==> config.mk <==
export PLATFORM = asap7
export DESIGN_NAME = multicycle_controller
export DESIGN_NICKNAME = d
export VERILOG_FILES = /design/src/rtl/riscv_mc_pkg.sv /design/src/rtl/multicycle_alu_decoder.sv /design/src/rtl/multicycle_controller.sv
export SDC_FILE = /design/constraint.sdc
export NUM_CORES = 1
export LEC_CHECK = 0
export BUFFER_PORTS_ARGS = -buffer_cell BUFx2_ASAP7_75t_R
export CAP_MARGIN = 5
export CORE_MARGIN = 1.2
export CORE_UTILIZATION = 46
export CORNER = TC
export DETAILED_ROUTE_END_ITERATION = 6
export GPL_ROUTABILITY_DRIVEN = 0
export HOLD_SLACK_MARGIN = 8.0
export PLACE_DENSITY = 0.8
export SKIP_LAST_GASP = 1
export SYNTH_ARGS = -nofsm -noshare
export SYNTH_HDL_FRONTEND = slang
export SYNTH_SLANG_ARGS = --single-unit
==> constraint.sdc <==
# times in ps, capacitances in fF
create_clock -name clk -period 260 [get_ports clk]
set_clock_uncertainty 5 [all_clocks]
set_input_delay 13 -clock clk [delete_from_list [all_inputs] [get_ports clk]]
set_output_delay 13 -clock clk [all_outputs]
set_load 10 [all_outputs]
==> src/rtl/riscv_mc_pkg.sv <==
// rtl/riscv_mc_pkg.sv - shared encodings for the multicycle RV32I controller
package riscv_mc_pkg;

    // Opcodes held in Instr[6:0]
    localparam logic [6:0] OP_LW   = 7'b0000011;
    localparam logic [6:0] OP_SW   = 7'b0100011;
    localparam logic [6:0] OP_R    = 7'b0110011;
    localparam logic [6:0] OP_I    = 7'b0010011;
    localparam logic [6:0] OP_BEQ  = 7'b1100011;
    localparam logic [6:0] OP_JAL  = 7'b1101111;

    // Controller states; the numeric values are visible on the State port
    typedef enum logic [3:0] {
        S_FETCH   = 4'd0,
        S_DECODE  = 4'd1,
        S_MEMADR  = 4'd2,
        S_MEMREAD = 4'd3,
        S_MEMWB   = 4'd4,
        S_MEMWR   = 4'd5,
        S_EXECR   = 4'd6,
        S_ALUWB   = 4'd7,
        S_EXECI   = 4'd8,
        S_JAL     = 4'd9,
        S_BEQ     = 4'd10
    } state_e;

    // ALUOp: what the controller asks of the ALU decoder
    localparam logic [1:0] ALUOP_ADD   = 2'b00;
    localparam logic [1:0] ALUOP_SUB   = 2'b01;
    localparam logic [1:0] ALUOP_FUNCT = 2'b10;

    // ALUControl codes seen by the ALU
    localparam logic [2:0] ALU_ADD = 3'b000;
    localparam logic [2:0] ALU_SUB = 3'b001;
    localparam logic [2:0] ALU_AND = 3'b010;
    localparam logic [2:0] ALU_OR  = 3'b011;
    localparam logic [2:0] ALU_SLT = 3'b101;

    // Result mux
    localparam logic [1:0] RES_ALUOUT    = 2'b00;
    localparam logic [1:0] RES_DATA      = 2'b01;
    localparam logic [1:0] RES_ALURESULT = 2'b10;

    // SrcA mux
    localparam logic [1:0] SRCA_PC    = 2'b00;
    localparam logic [1:0] SRCA_OLDPC = 2'b01;
    localparam logic [1:0] SRCA_RD1   = 2'b10;

    // SrcB mux
    localparam logic [1:0] SRCB_RD2  = 2'b00;
    localparam logic [1:0] SRCB_IMM  = 2'b01;
    localparam logic [1:0] SRCB_FOUR = 2'b10;

    // Immediate formats
    localparam logic [1:0] IMM_I = 2'b00;
    localparam logic [1:0] IMM_S = 2'b01;
    localparam logic [1:0] IMM_B = 2'b10;
    localparam logic [1:0] IMM_J = 2'b11;

endpackage

==> src/rtl/multicycle_alu_decoder.sv <==
// rtl/multicycle_alu_decoder.sv - maps ALUOp and instruction fields to ALUControl
module multicycle_alu_decoder
    import riscv_mc_pkg::*;
(
    input  logic [1:0] alu_op,
    input  logic [2:0] funct3,
    input  logic       op5,
    input  logic       funct7b5,
    output logic [2:0] alu_control
);

    // Only R-type (op5=1) with funct7b5 set subtracts; addi never does
    always_comb begin
        alu_control = ALU_ADD;
        case (alu_op)
            ALUOP_ADD: alu_control = ALU_ADD;
            ALUOP_SUB: alu_control = ALU_SUB;
            ALUOP_FUNCT: begin
                case (funct3)
                    3'b000:  alu_control = (op5 & funct7b5) ? ALU_SUB : ALU_ADD;
                    3'b010:  alu_control = ALU_SLT;
                    3'b110:  alu_control = ALU_OR;
                    3'b111:  alu_control = ALU_AND;
                    default: alu_control = ALU_ADD;
                endcase
            end
            default: alu_control = ALU_ADD;
        endcase
    end

endmodule

==> src/rtl/multicycle_controller.sv <==
// rtl/multicycle_controller.sv - Moore FSM sequencing the shared-memory RV32I datapath
module multicycle_controller
    import riscv_mc_pkg::*;
(
    input  logic       clk,
    input  logic       reset,
    input  logic [6:0] op,
    input  logic [2:0] funct3,
    input  logic       funct7b5,
    input  logic       Zero,
    output logic       PCWrite,
    output logic       AdrSrc,
    output logic       MemWrite,
    output logic       IRWrite,
    output logic       RegWrite,
    output logic [1:0] ResultSrc,
    output logic [1:0] ALUSrcA,
    output logic [1:0] ALUSrcB,
    output logic [1:0] ImmSrc,
    output logic [2:0] ALUControl,
    output logic [3:0] State
);

    state_e     state_q;
    state_e     state_d;
    logic       pc_update;
    logic       branch;
    logic       mem_write_raw;
    logic       ir_write_raw;
    logic       reg_write_raw;
    logic [1:0] alu_op;

    // State register; reset aborts any instruction and parks in FETCH at once
    always_ff @(posedge clk or negedge reset) begin
        if (!reset) begin
            state_q <= S_FETCH;
        end else begin
            state_q <= state_d;
        end
    end

    // Next-state and Moore outputs; anything not set by a state stays 0
    always_comb begin
        state_d       = S_FETCH;
        pc_update     = 1'b0;
        branch        = 1'b0;
        mem_write_raw = 1'b0;
        ir_write_raw  = 1'b0;
        reg_write_raw = 1'b0;
        AdrSrc        = 1'b0;
        ResultSrc     = RES_ALUOUT;
        ALUSrcA       = SRCA_PC;
        ALUSrcB       = SRCB_RD2;
        alu_op        = ALUOP_ADD;
        case (state_q)
            S_FETCH: begin
                ir_write_raw = 1'b1;
                ALUSrcA      = SRCA_PC;
                ALUSrcB      = SRCB_FOUR;
                ResultSrc    = RES_ALURESULT;
                pc_update    = 1'b1;
                state_d      = S_DECODE;
            end
            S_DECODE: begin
                // OldPC + imm is computed here so BEQ/JAL already have the target
                ALUSrcA = SRCA_OLDPC;
                ALUSrcB = SRCB_IMM;
                case (op)
                    OP_LW, OP_SW: state_d = S_MEMADR;
                    OP_R:         state_d = S_EXECR;
                    OP_I:         state_d = S_EXECI;
                    OP_JAL:       state_d = S_JAL;
                    OP_BEQ:       state_d = S_BEQ;
                    default:      state_d = S_FETCH;
                endcase
            end
            S_MEMADR: begin
                ALUSrcA = SRCA_RD1;
                ALUSrcB = SRCB_IMM;
                state_d = (op == OP_LW) ? S_MEMREAD : S_MEMWR;
            end
            S_MEMREAD: begin
                ResultSrc = RES_ALUOUT;
                AdrSrc    = 1'b1;
                state_d   = S_MEMWB;
            end
            S_MEMWB: begin
                ResultSrc     = RES_DATA;
                reg_write_raw = 1'b1;
                state_d       = S_FETCH;
            end
            S_MEMWR: begin
                ResultSrc     = RES_ALUOUT;
                AdrSrc        = 1'b1;
                mem_write_raw = 1'b1;
                state_d       = S_FETCH;
            end
            S_EXECR: begin
                ALUSrcA = SRCA_RD1;
                ALUSrcB = SRCB_RD2;
                alu_op  = ALUOP_FUNCT;
                state_d = S_ALUWB;
            end
            S_ALUWB: begin
                ResultSrc     = RES_ALUOUT;
                reg_write_raw = 1'b1;
                state_d       = S_FETCH;
            end
            S_EXECI: begin
                ALUSrcA = SRCA_RD1;
                ALUSrcB = SRCB_IMM;
                alu_op  = ALUOP_FUNCT;
                state_d = S_ALUWB;
            end
            S_JAL: begin
                // Jump target sits in ALUOut; PC+4 for rd is formed from OldPC
                ALUSrcA   = SRCA_OLDPC;
                ALUSrcB   = SRCB_FOUR;
                ResultSrc = RES_ALUOUT;
                pc_update = 1'b1;
                state_d   = S_ALUWB;
            end
            S_BEQ: begin
                ALUSrcA   = SRCA_RD1;
                ALUSrcB   = SRCB_RD2;
                alu_op    = ALUOP_SUB;
                ResultSrc = RES_ALUOUT;
                branch    = 1'b1;
                state_d   = S_FETCH;
            end
            default: state_d = S_FETCH;
        endcase
    end

    // Write enables are gated by the reset pin so nothing writes while it is low
    always_comb begin
        PCWrite  = reset & (pc_update | (branch & Zero));
        MemWrite = reset & mem_write_raw;
        IRWrite  = reset & ir_write_raw;
        RegWrite = reset & reg_write_raw;
        State    = state_q;
    end

    // Immediate format follows the opcode regardless of state
    always_comb begin
        ImmSrc = IMM_I;
        case (op)
            OP_LW, OP_I: ImmSrc = IMM_I;
            OP_SW:       ImmSrc = IMM_S;
            OP_BEQ:      ImmSrc = IMM_B;
            OP_JAL:      ImmSrc = IMM_J;
            default:     ImmSrc = IMM_I;
        endcase
    end

    multicycle_alu_decoder u_alu_dec (
        .alu_op      (alu_op),
        .funct3      (funct3),
        .op5         (op[5]),
        .funct7b5    (funct7b5),
        .alu_control (ALUControl)
    );

endmodule

# [Word-level counts from Yosys, hierarchy flattened]
# Cells that the tools add are included.
[word_totals] register_bits=4 output_inout_bits=20 wordCells=57 inputBits=14
[classes] bitwise=7 n_mux=17 n_reduce_logical=11 n_eq_ne=21
[ops] op="one-hot mux 4 bit (5 select lines)" n=2
[ops] op="== test 4 x 3 -> 1 bit, second input constant" n=4
[ops] op="one-hot mux 2 bit (2 select lines)" n=4
[ops] op="== test 7 x 6 -> 1 bit, second input constant" n=2
[ops] op="== test 7 bit, second input constant" n=2
[ops] op="== test 4 bit, second input constant" n=3
[ops] op="one-hot mux 3 bit (4 select lines)" n=1
[ops] op="OR reduction 2 bit" n=6
[ops] op="== test 4 x 2 -> 1 bit, second input constant" n=2
[ops] op="== test 7 x 2 -> 1 bit, second input constant" n=1
[ops] op="== test 7 x 5 -> 1 bit, second input constant" n=1
[ops] op="two-way mux 1 bit" n=7
[ops] op="bitwise AND 1 bit" n=6
[ops] op="== test 3 bit, second input constant" n=2
[ops] op="one-hot mux 2 bit (3 select lines)" n=1
[ops] op="one-hot mux 3 bit (2 select lines)" n=1
[ops] op="OR reduction 3 bit" n=2
[ops] op="== test 4 x 1 -> 1 bit, second input constant" n=1
[ops] op="logical NOT 4 bit" n=1
[ops] op="OR reduction 4 bit" n=1
[ops] op="== test 3 x 2 -> 1 bit, second input constant" n=1
[ops] op="logical NOT 3 bit" n=1
[ops] op="two-way mux 3 bit" n=1
[ops] op="== test 2 x 1 -> 1 bit, second input constant" n=1
[ops] op="2 further kinds" n=2

# [Depth between registers and ports, before layout]
# Gate-level depths: netlist of the first run.
[logic_depth] ltp_word=5 mapped_depth=4

# [By module]
# Synthesis of the first run repeated with hierarchy kept, for this count alone.
[unflattened] hier_cells=77 hier_area_um2=8.763
[modules_own_cells] mod="multicycle_controller" cells_per_inst=67 area_per_inst_um2=7.888 instances=1 seq_area_each_um2=1.516
[modules_own_cells] mod="multicycle_alu_decoder" cells_per_inst=10 area_per_inst_um2=0.875 instances=1 seq_area_each_um2=0.000

# [Worst setup path after synthesis of the first run]
# No wires, ideal clock.
[synth_timing] path_type="reg-to-output" start="register state_q[0] (netlist: State[0])" end="output IRWrite" path_buffers=1 stages_incl_launch_ff=4 path_slack_ps=-4.4 arrival_time_ps=246.4 cell_sequence="DFFASRHQNx1 > BUFx2 > AND4x1 > AND2x2"
[synth_via] elab_chain_len=3
[synth_rtl] element="start: declaration" line="multicycle_controller.sv:24" text="state_e state_q;"
[synth_rtl] element="start signal: assignment" line="multicycle_controller.sv:38" text="state_q <= state_d;"
[synth_rtl] element="logical NOT 4 bit" line="multicycle_controller.sv:55" text="case (state_q)"
[synth_rtl] element="two-way mux 1 bit" line="multicycle_controller.sv:55"
[synth_rtl] element="bitwise AND 1 bit" line="multicycle_controller.sv:139" text="IRWrite = reset & ir_write_raw;"
[synth_rtl] element="end: declaration" line="multicycle_controller.sv:14" text="output logic IRWrite,"
# No other way between the ends.

# [Worst setup path in the final report of the first run]
[layout_timing] start="register state_q[2] (netlist: State[2])" end="output ALUControl[2]"
[layout_via] elab_chain_len=5 elab_cells_between_ends=8
[layout_rtl] element="== test 4 bit / == test 4 x 3 -> 1 bit (equally long branches)" line="multicycle_controller.sv:55"
[layout_rtl] element="OR reduction 2 bit (no source line)"
[layout_rtl] element="one-hot mux 2 bit (2 select lines) *" line="multicycle_controller.sv:55"
[layout_rtl] element="== test 2 bit / == test 2 x 1 -> 1 bit (equally long branches)" line="multicycle_alu_decoder.sv:15" text="case (alu_op)"
[layout_rtl] element="one-hot mux 3 bit (2 select lines) *" line="multicycle_alu_decoder.sv:15"
[layout_rtl] element="end: declaration" line="multicycle_controller.sv:20" text="output logic [2:0] ALUControl,"
# Every way passes the cells marked *; elsewhere a longest branch is shown, timed or not.

==> impl_metrics.toml, run 1 <==
[route]
remaining_drc_errors = 0
drt_iter0_markers = 0
routedWlPerCell_um = 1.506
vias = 998
drt_pass1_iterations = 1
viasPerCell = 6.238
wl_um = 241
drtAntennaViolNets = 0

[floorplan]
rows = 15
dieArea_um2 = 44.28
die_y_um = 6.654
die_w_um = 6.654
core_um2 = 17.06
initial_core_util = 0.4880
ioPinCount = 34

[yosys]
async_reset_ff_frac = 1.000
synth_top_area_frac = 0.1821
syn_inst = 78
seq_area_frac_synth = 0.1821
netlist_top_cells_area = "DFFASRHQNx1 (18%), AND3x1 (14%), AND2x2 (11%), AND4x1 (8.6%), AO21x1 (6.3%)"
synth_area_um2 = 8.325
synth.avg_cell_area_um2 = 0.1067
yosys-top-cells-count = "AND3x1 (13), AND2x2 (10), AND4x1 (7), AO21x1 (6), OA21x2 (5)"
yosysUniqueCellTypes = 24
synth-seq-cells = 4
yosysMostFrequentCell = "AND3x1"
ys_warn_count = 1
synth_top_area_cell = "DFFASRHQNx1"
synthFlopType = "DFFASRHQNx1"

[worst_setup_path]
critPathTopFamily = "flip-flops"
rr_startpoint = "State[2]$_DFF_PN0_"
crit_arrival_ps = 241
crit_top_cell = "AND3x1"
start_kind = "flip-flop"
cp_slowest_stage_delay_ps = 75
critPathRequiredTime_ps = 242
slowest_stage = "DFFASRHQNx1"
worstSetupEndpointType = "primary output"
crit_buf_inv = 2
cp-startpoint = "State[2]$_DFF_PN0_"
cp_max_fo = 5
cp_cell_sequence = "INVx2 > AND3x1 > OA211x2 > AND3x1 > BUFx6f"
worstSetupPathType = "flip-flop to primary output"

[pwr]
ir_drop_mv = 6.232
swShare = 0.5623
pwr-share-comb = 0.830
p_int_mw = 0.09754
p_seq_frac = 0.089
p_clk_frac = 0.081
p_sw_mw = 0.1253
power_leakage_nw = 14.82
power_density_nw_per_um2 = 16460

[placement]
dp.cells = 146
dpl.hpwl_um = 188.8
io_buffers = 33
placed_area_um2 = 12.03

[clock_network]
clkSinkCount = 4
cts_tree = "built"
path_clk_slew_ps = 9
clock_tree.root_cell = "BUFx2"
h-tree-depth = 1
cts_made_buffers = 3
clockBufferDepth = 2
clock_latency_ps = 34

[global_routing]
grt_pass1_wl_um = 373
grt_max_degree = 15
grt_pass1_vias = 884
grt_use_m2 = 0.1131
grtUsagem4 = 0.02328
use_m3 = 0.1528
track_usage = 0.06479
top_usage_layer = "M3"
grt_overflow = 0

[cells_and_area]
num_antenna_cells = 0
fin_nets = 146
drive_above_1_share = 0.6154
final_area_um2 = 13.54
largest_reg_flops = 4
area_delta_synth_final_pct = 62.70
instances_no_fill = 160

[timing]
maxSlewViolCount = 0
tns_ps = 0
setup_viol = 0
hold_viol = 0
max_freq_ghz = 3.858
worst_pin_slew_ps = 52.19
rsz0062_at_grt = "yes"
fin_crit_sh = 0.9969
fin_crit_ps = 259.2
relSlewSlack = 0.8369

[flow_run]
drv_cap = 0

[worst_hold_path]
hold_class = "input pin to flip-flop"
hp-start = "op[4]"

[status]
status = "finished, final reports clean"
tightest hold or removal path: cells and delay by family:
kind,cells,cell delay [ps]
AO/OA/AOI/OAI,1,23
buffers and inverters,1,18
AND/OR/NAND/NOR,1,15
worst paths after layout:
path / to / slack [ps] / depth (start not counted)
hold reg to reg: State[0]$_DFF_PN0_ / 109 / 4
min in group asynchronous: State[1]$_DFF_PN0_ / 20 / 4
max in group asynchronous: State[0]$_DFF_PN0_ / 211 / 4
setup / recovery: ALUControl[2] / 0.8 / 5
setup reg to reg: State[2]$_DFF_PN0_ / 27 / 4
hold / removal: State[3]$_DFF_PN0_ / 19 / 3
power groups by stage:
stage	combinational (mW)	clock, mW	sequential [mW]
floorplan	0.129	0	0.0232
global placement	0.167	0	0.0201
detailed placement	0.169	0	0.0201
CTS	0.173	0.0181	0.0197
global route	0.191	0.0192	0.0199
finish	0.185	0.0182	0.0198
layout make-up:
| class | instances | area, um^2 |
|---|---|---|
| fillers | 107 | 3.514 |
| multi-input cells | 61 | 6.036 |
| tie cells | 4 | 0.1750 |
| repair buffers | 50 | 4.287 |
| inverters | 8 | 0.4374 |
| flip-flops and latches | 4 | 1.516 |
| clock buffers | 3 | 0.2187 |
| well taps | 30 | 0.8748 |
metal layers:
layer  wire length (um)  part of all wire
M5                    7             0.029
M7                    0                 0
M2                   75              0.31
M3                  131              0.54
M6                    0                 0
M4                   27              0.11
logic make-up after synthesis:
| family | synth area share |
|---|---|
| AO/OA/AOI/OAI | 0.2084 |
| AND/OR/NAND/NOR | 0.4606 |
| buffers and inverters | 0.08932 |
| adder cells (fa/ha/maj) | 0.01576 |
| XOR/XNOR | 0.03853 |
| flip-flops | 0.1821 |
| other | 0.005254 |
placed cells by master (no fill, tap or decap):
master and count:
XNOR2x2 1, AND2x2 10, BUFx3 19, AND4x1 6, INVx1 4, OR4x1 1
TIEHIx1 4, XOR2x2 1, AO32x1 2, NOR2x1 1, BUFx6f 5, MAJx2 1
NAND2x1 4, OR5x1 1, BUFx2 29, OA21x2 5, AND3x1 13, AO21x1 6
AND5x1 1, DFFASRHQNx1 4, INVx4 1, AND4x2 1, OR3x1 2, OA211x2 4
NOR3x1 1, INVx2 3
through the flow:
step | hold slack (ps) | setup slack [ps] | power (mW) | util
4_1_cts | 17.57 | 0.3673 | 0.2112 | 0.7573
6_report | 18.75 | 0.8125 | 0.2229 | 0.7940
5_1_grt | 18.00 | -5.534 | 0.2299 | 0.7940
2_1_floorplan | -13.16 | 7.804 | 0.1518 | -
3_3_place_gp | 5.937 | 26.18 | 0.1876 | 0.7051
3_5_place_dp | 6.027 | 23.12 | 0.1890 | 0.7051
repair_timing:
item                       CTS  global route
setup buffers                4             4
setup endpoints to repair    6            10
resized for setup            6            12
hold endpoints to repair     4             0
pin swaps                    0             2
hold buffers                 3             0
gates cloned                 0             0
No activity file was read; power rests on OpenSTA's default activity.
==> run 2: changes to the inputs <==
--- a/config.mk
+++ b/config.mk
@@ -5,7 +5,7 @@
 export SDC_FILE = /design/constraint.sdc
 export NUM_CORES = 1
 export LEC_CHECK = 0
-export BUFFER_PORTS_ARGS = -buffer_cell BUFx2_ASAP7_75t_R
+export BUFFER_PORTS_ARGS = -buffer_cell BUFx4_ASAP7_75t_R
 export CAP_MARGIN = 5
 export CORE_MARGIN = 1.2
 export CORE_UTILIZATION = 46
@@ -15,6 +15,7 @@
 export HOLD_SLACK_MARGIN = 8.0
 export PLACE_DENSITY = 0.8
 export SKIP_LAST_GASP = 1
+export SLEW_MARGIN = 15
 export SYNTH_ARGS = -nofsm -noshare
 export SYNTH_HDL_FRONTEND = slang
 export SYNTH_SLANG_ARGS = --single-unit
==> run 2 against run 1 <==
Compared with the run above: cell area rose by 7.1%; routed wire length rose by 13%; total power rose by 8.4%; global-route usage rose by 1.1 points; worst hold slack improved by 4.2 ps; critical path depth did not move; sequential power rose by 3%; sequential share of layout area fell by 0.74 points; the flow now finishes with violations (negative setup slack).
==> impl_metrics.toml, run 2 (synthesized netlist as in run 1, its figures left out) <==
[status]
status = "finished, violations left"
failed_checks = "negative setup slack"

[cells_and_area]
fin_nets = 148
fillers = 89
layout_commonest_cell = "BUFx4"
largest_reg_flops = 4
area_delta_synth_final_pct = 74.26
num_antenna_cells = 0
drive_above_1_share = 0.6212
final_area_um2 = 14.51
layout_common_cells = "BUFx4 (27), BUFx3 (15), AND3x1 (13), AND2x2 (10)"

[clock_network]
cts_made_buffers = 3
clock_latency_ps = 35
path_clk_slew_ps = 10
h-tree-depth = 1
clkSinkCount = 4
clockBufferDepth = 2
clock_tree.root_cell = "BUFx2"
cts_tree = "built"

[timing]
max_freq_ghz = 3.832
fin_crit_ps = 260.9
setup_slack_ps = -0.9396
relSlewSlack = 0.8574
setup_viol = 2
maxSlewViolCount = 0
worst_pin_slew_ps = 45.63
hold_viol = 0
fin_crit_sh = 1.004
rsz0062_at_grt = "yes"
holdWs_ps = 22.93

[pwr]
pwr-share-comb = 0.836
ir_drop_mv = 8.923
power_density_nw_per_um2 = 16650
p_int_mw = 0.1127
p_sw_mw = 0.1289
power_leakage_nw = 16.73
p_seq_frac = 0.084
finalPower_mw = 0.2416
p_clk_frac = 0.079
swShare = 0.5335

[worst_setup_path]
rr_startpoint = "State[3]$_DFF_PN0_"
path_depth = 5
worstSetupEndpointType = "primary output"
slowest_stage = "DFFASRHQNx1"
crit_arrival_ps = 243
start_kind = "flip-flop"
cp_slowest_stage_delay_ps = 70
r2r_end = "State[2]$_DFF_PN0_"
critPathTopFamily = "flip-flops"
reg2regPathDepth = 5
cp-startpoint = "State[1]$_DFF_PN0_"
worstSetupPathType = "flip-flop to primary output"
critPathRequiredTime_ps = 242
cp_max_fo = 8
cp_cell_sequence = "BUFx3 > XNOR2x2 > NAND2x1 > AND3x1 > BUFx6f"
critPathCapture = "ALUSrcB[0]"
crit_buf_inv = 2
rrSetupSlack_ps = 25

[floorplan]
dieArea_um2 = 44.28
rows = 15
ioPinCount = 34
core_um2 = 17.06
initial_core_util = 0.4880
die_y_um = 6.654
die_w_um = 6.654

[route]
viasPerCell = 6.198
drt_pass1_iterations = 2
routedWlPerCell_um = 1.679
drt_iter0_markers = 6
wl_um = 272
vias = 1004
drtAntennaViolNets = 0
remaining_drc_errors = 0

[global_routing]
grt_overflow = 0
grt_pass1_vias = 960
grt_pass1_wl_um = 426
track_usage = 0.07530
grt_max_degree = 9

[placement]
io_buffers = 33
placed_area_um2 = 13.11
dpl.hpwl_um = 204

[worst_hold_path]
hold_class = "input pin to async pin"

[flow_run]
drv_cap = 0
run 2: how the worst min path moves through the flow:
stage | end | depth (start not counted)
final | State[2]$_DFF_PN0_ | 4
after global routing | State[3]$_DFF_PN0_ | 3
after CTS | State[2]$_DFF_PN0_ | 4
after detailed placement | State[1]$_DFF_PN0_ | 1
after global placement | State[1]$_DFF_PN0_ | 1
after floorplan | State[0]$_DFF_PN0_ | 0
run 2: tightest hold or removal path, delay by kind of cell:
kind	cells	cell delay [ps]
buffers and inverters	4	77
run 2: cell type report:
class / count / area (um^2) / share of cell area
Multi-Input combinational cell: 61 / 6.036 / 0.4161
Timing Repair Buffer: 52 / 5.249 / 0.3618
Sequential cell: 4 / 1.516 / 0.1045
Tap cell: 30 / 0.8748 / 0.06030
Inverter: 8 / 0.4374 / 0.03015
Clock buffer: 3 / 0.2187 / 0.01508
Tie cell: 4 / 0.1750 / 0.01206
run 2: timing repair:
action,4_1_cts,5_1_grt
hold buffers,3,0
setup buffers,6,2
endpoints found under the hold margin,4,0
cloned,0,0
setup endpoints to repair,6,8
resized for setup,8,2
pin swaps,2,3
run 2: layer usage:
layer / routed length, um / global-route usage / part of all wire
M5: 9 / 0.02794 / 0.033
M7: 0 / 0 / 0
M2: 93 / 0.1426 / 0.34
M6: 0 / 0 / 0
M3: 150 / 0.1721 / 0.55
M4: 18 / 0.02037 / 0.066
run 2: per-stage QoR:
stage | TNS, ps | utilization | std cells | setup slack [ps]
after detailed placement | 0 | 0.7684 | 148 | 21.60
after global placement | 0 | 0.7684 | 148 | 25.18
after global routing | -26.04 | 0.8504 | 162 | -8.335
after CTS | -3.381 | 0.8376 | 160 | -2.729
after floorplan | 0 | - | 81 | 7.804
final | -1.458 | 0.8504 | 162 | -0.9396
run 2: power groups by stage:
stage,combinational (mW),clock [mW],sequential (mW)
floorplan,0.129,0,0.0232
global placement,0.176,0,0.0262
detailed placement,0.177,0,0.0265
CTS,0.195,0.0188,0.0203
global route,0.208,0.0202,0.0206
finish,0.202,0.0191,0.0204
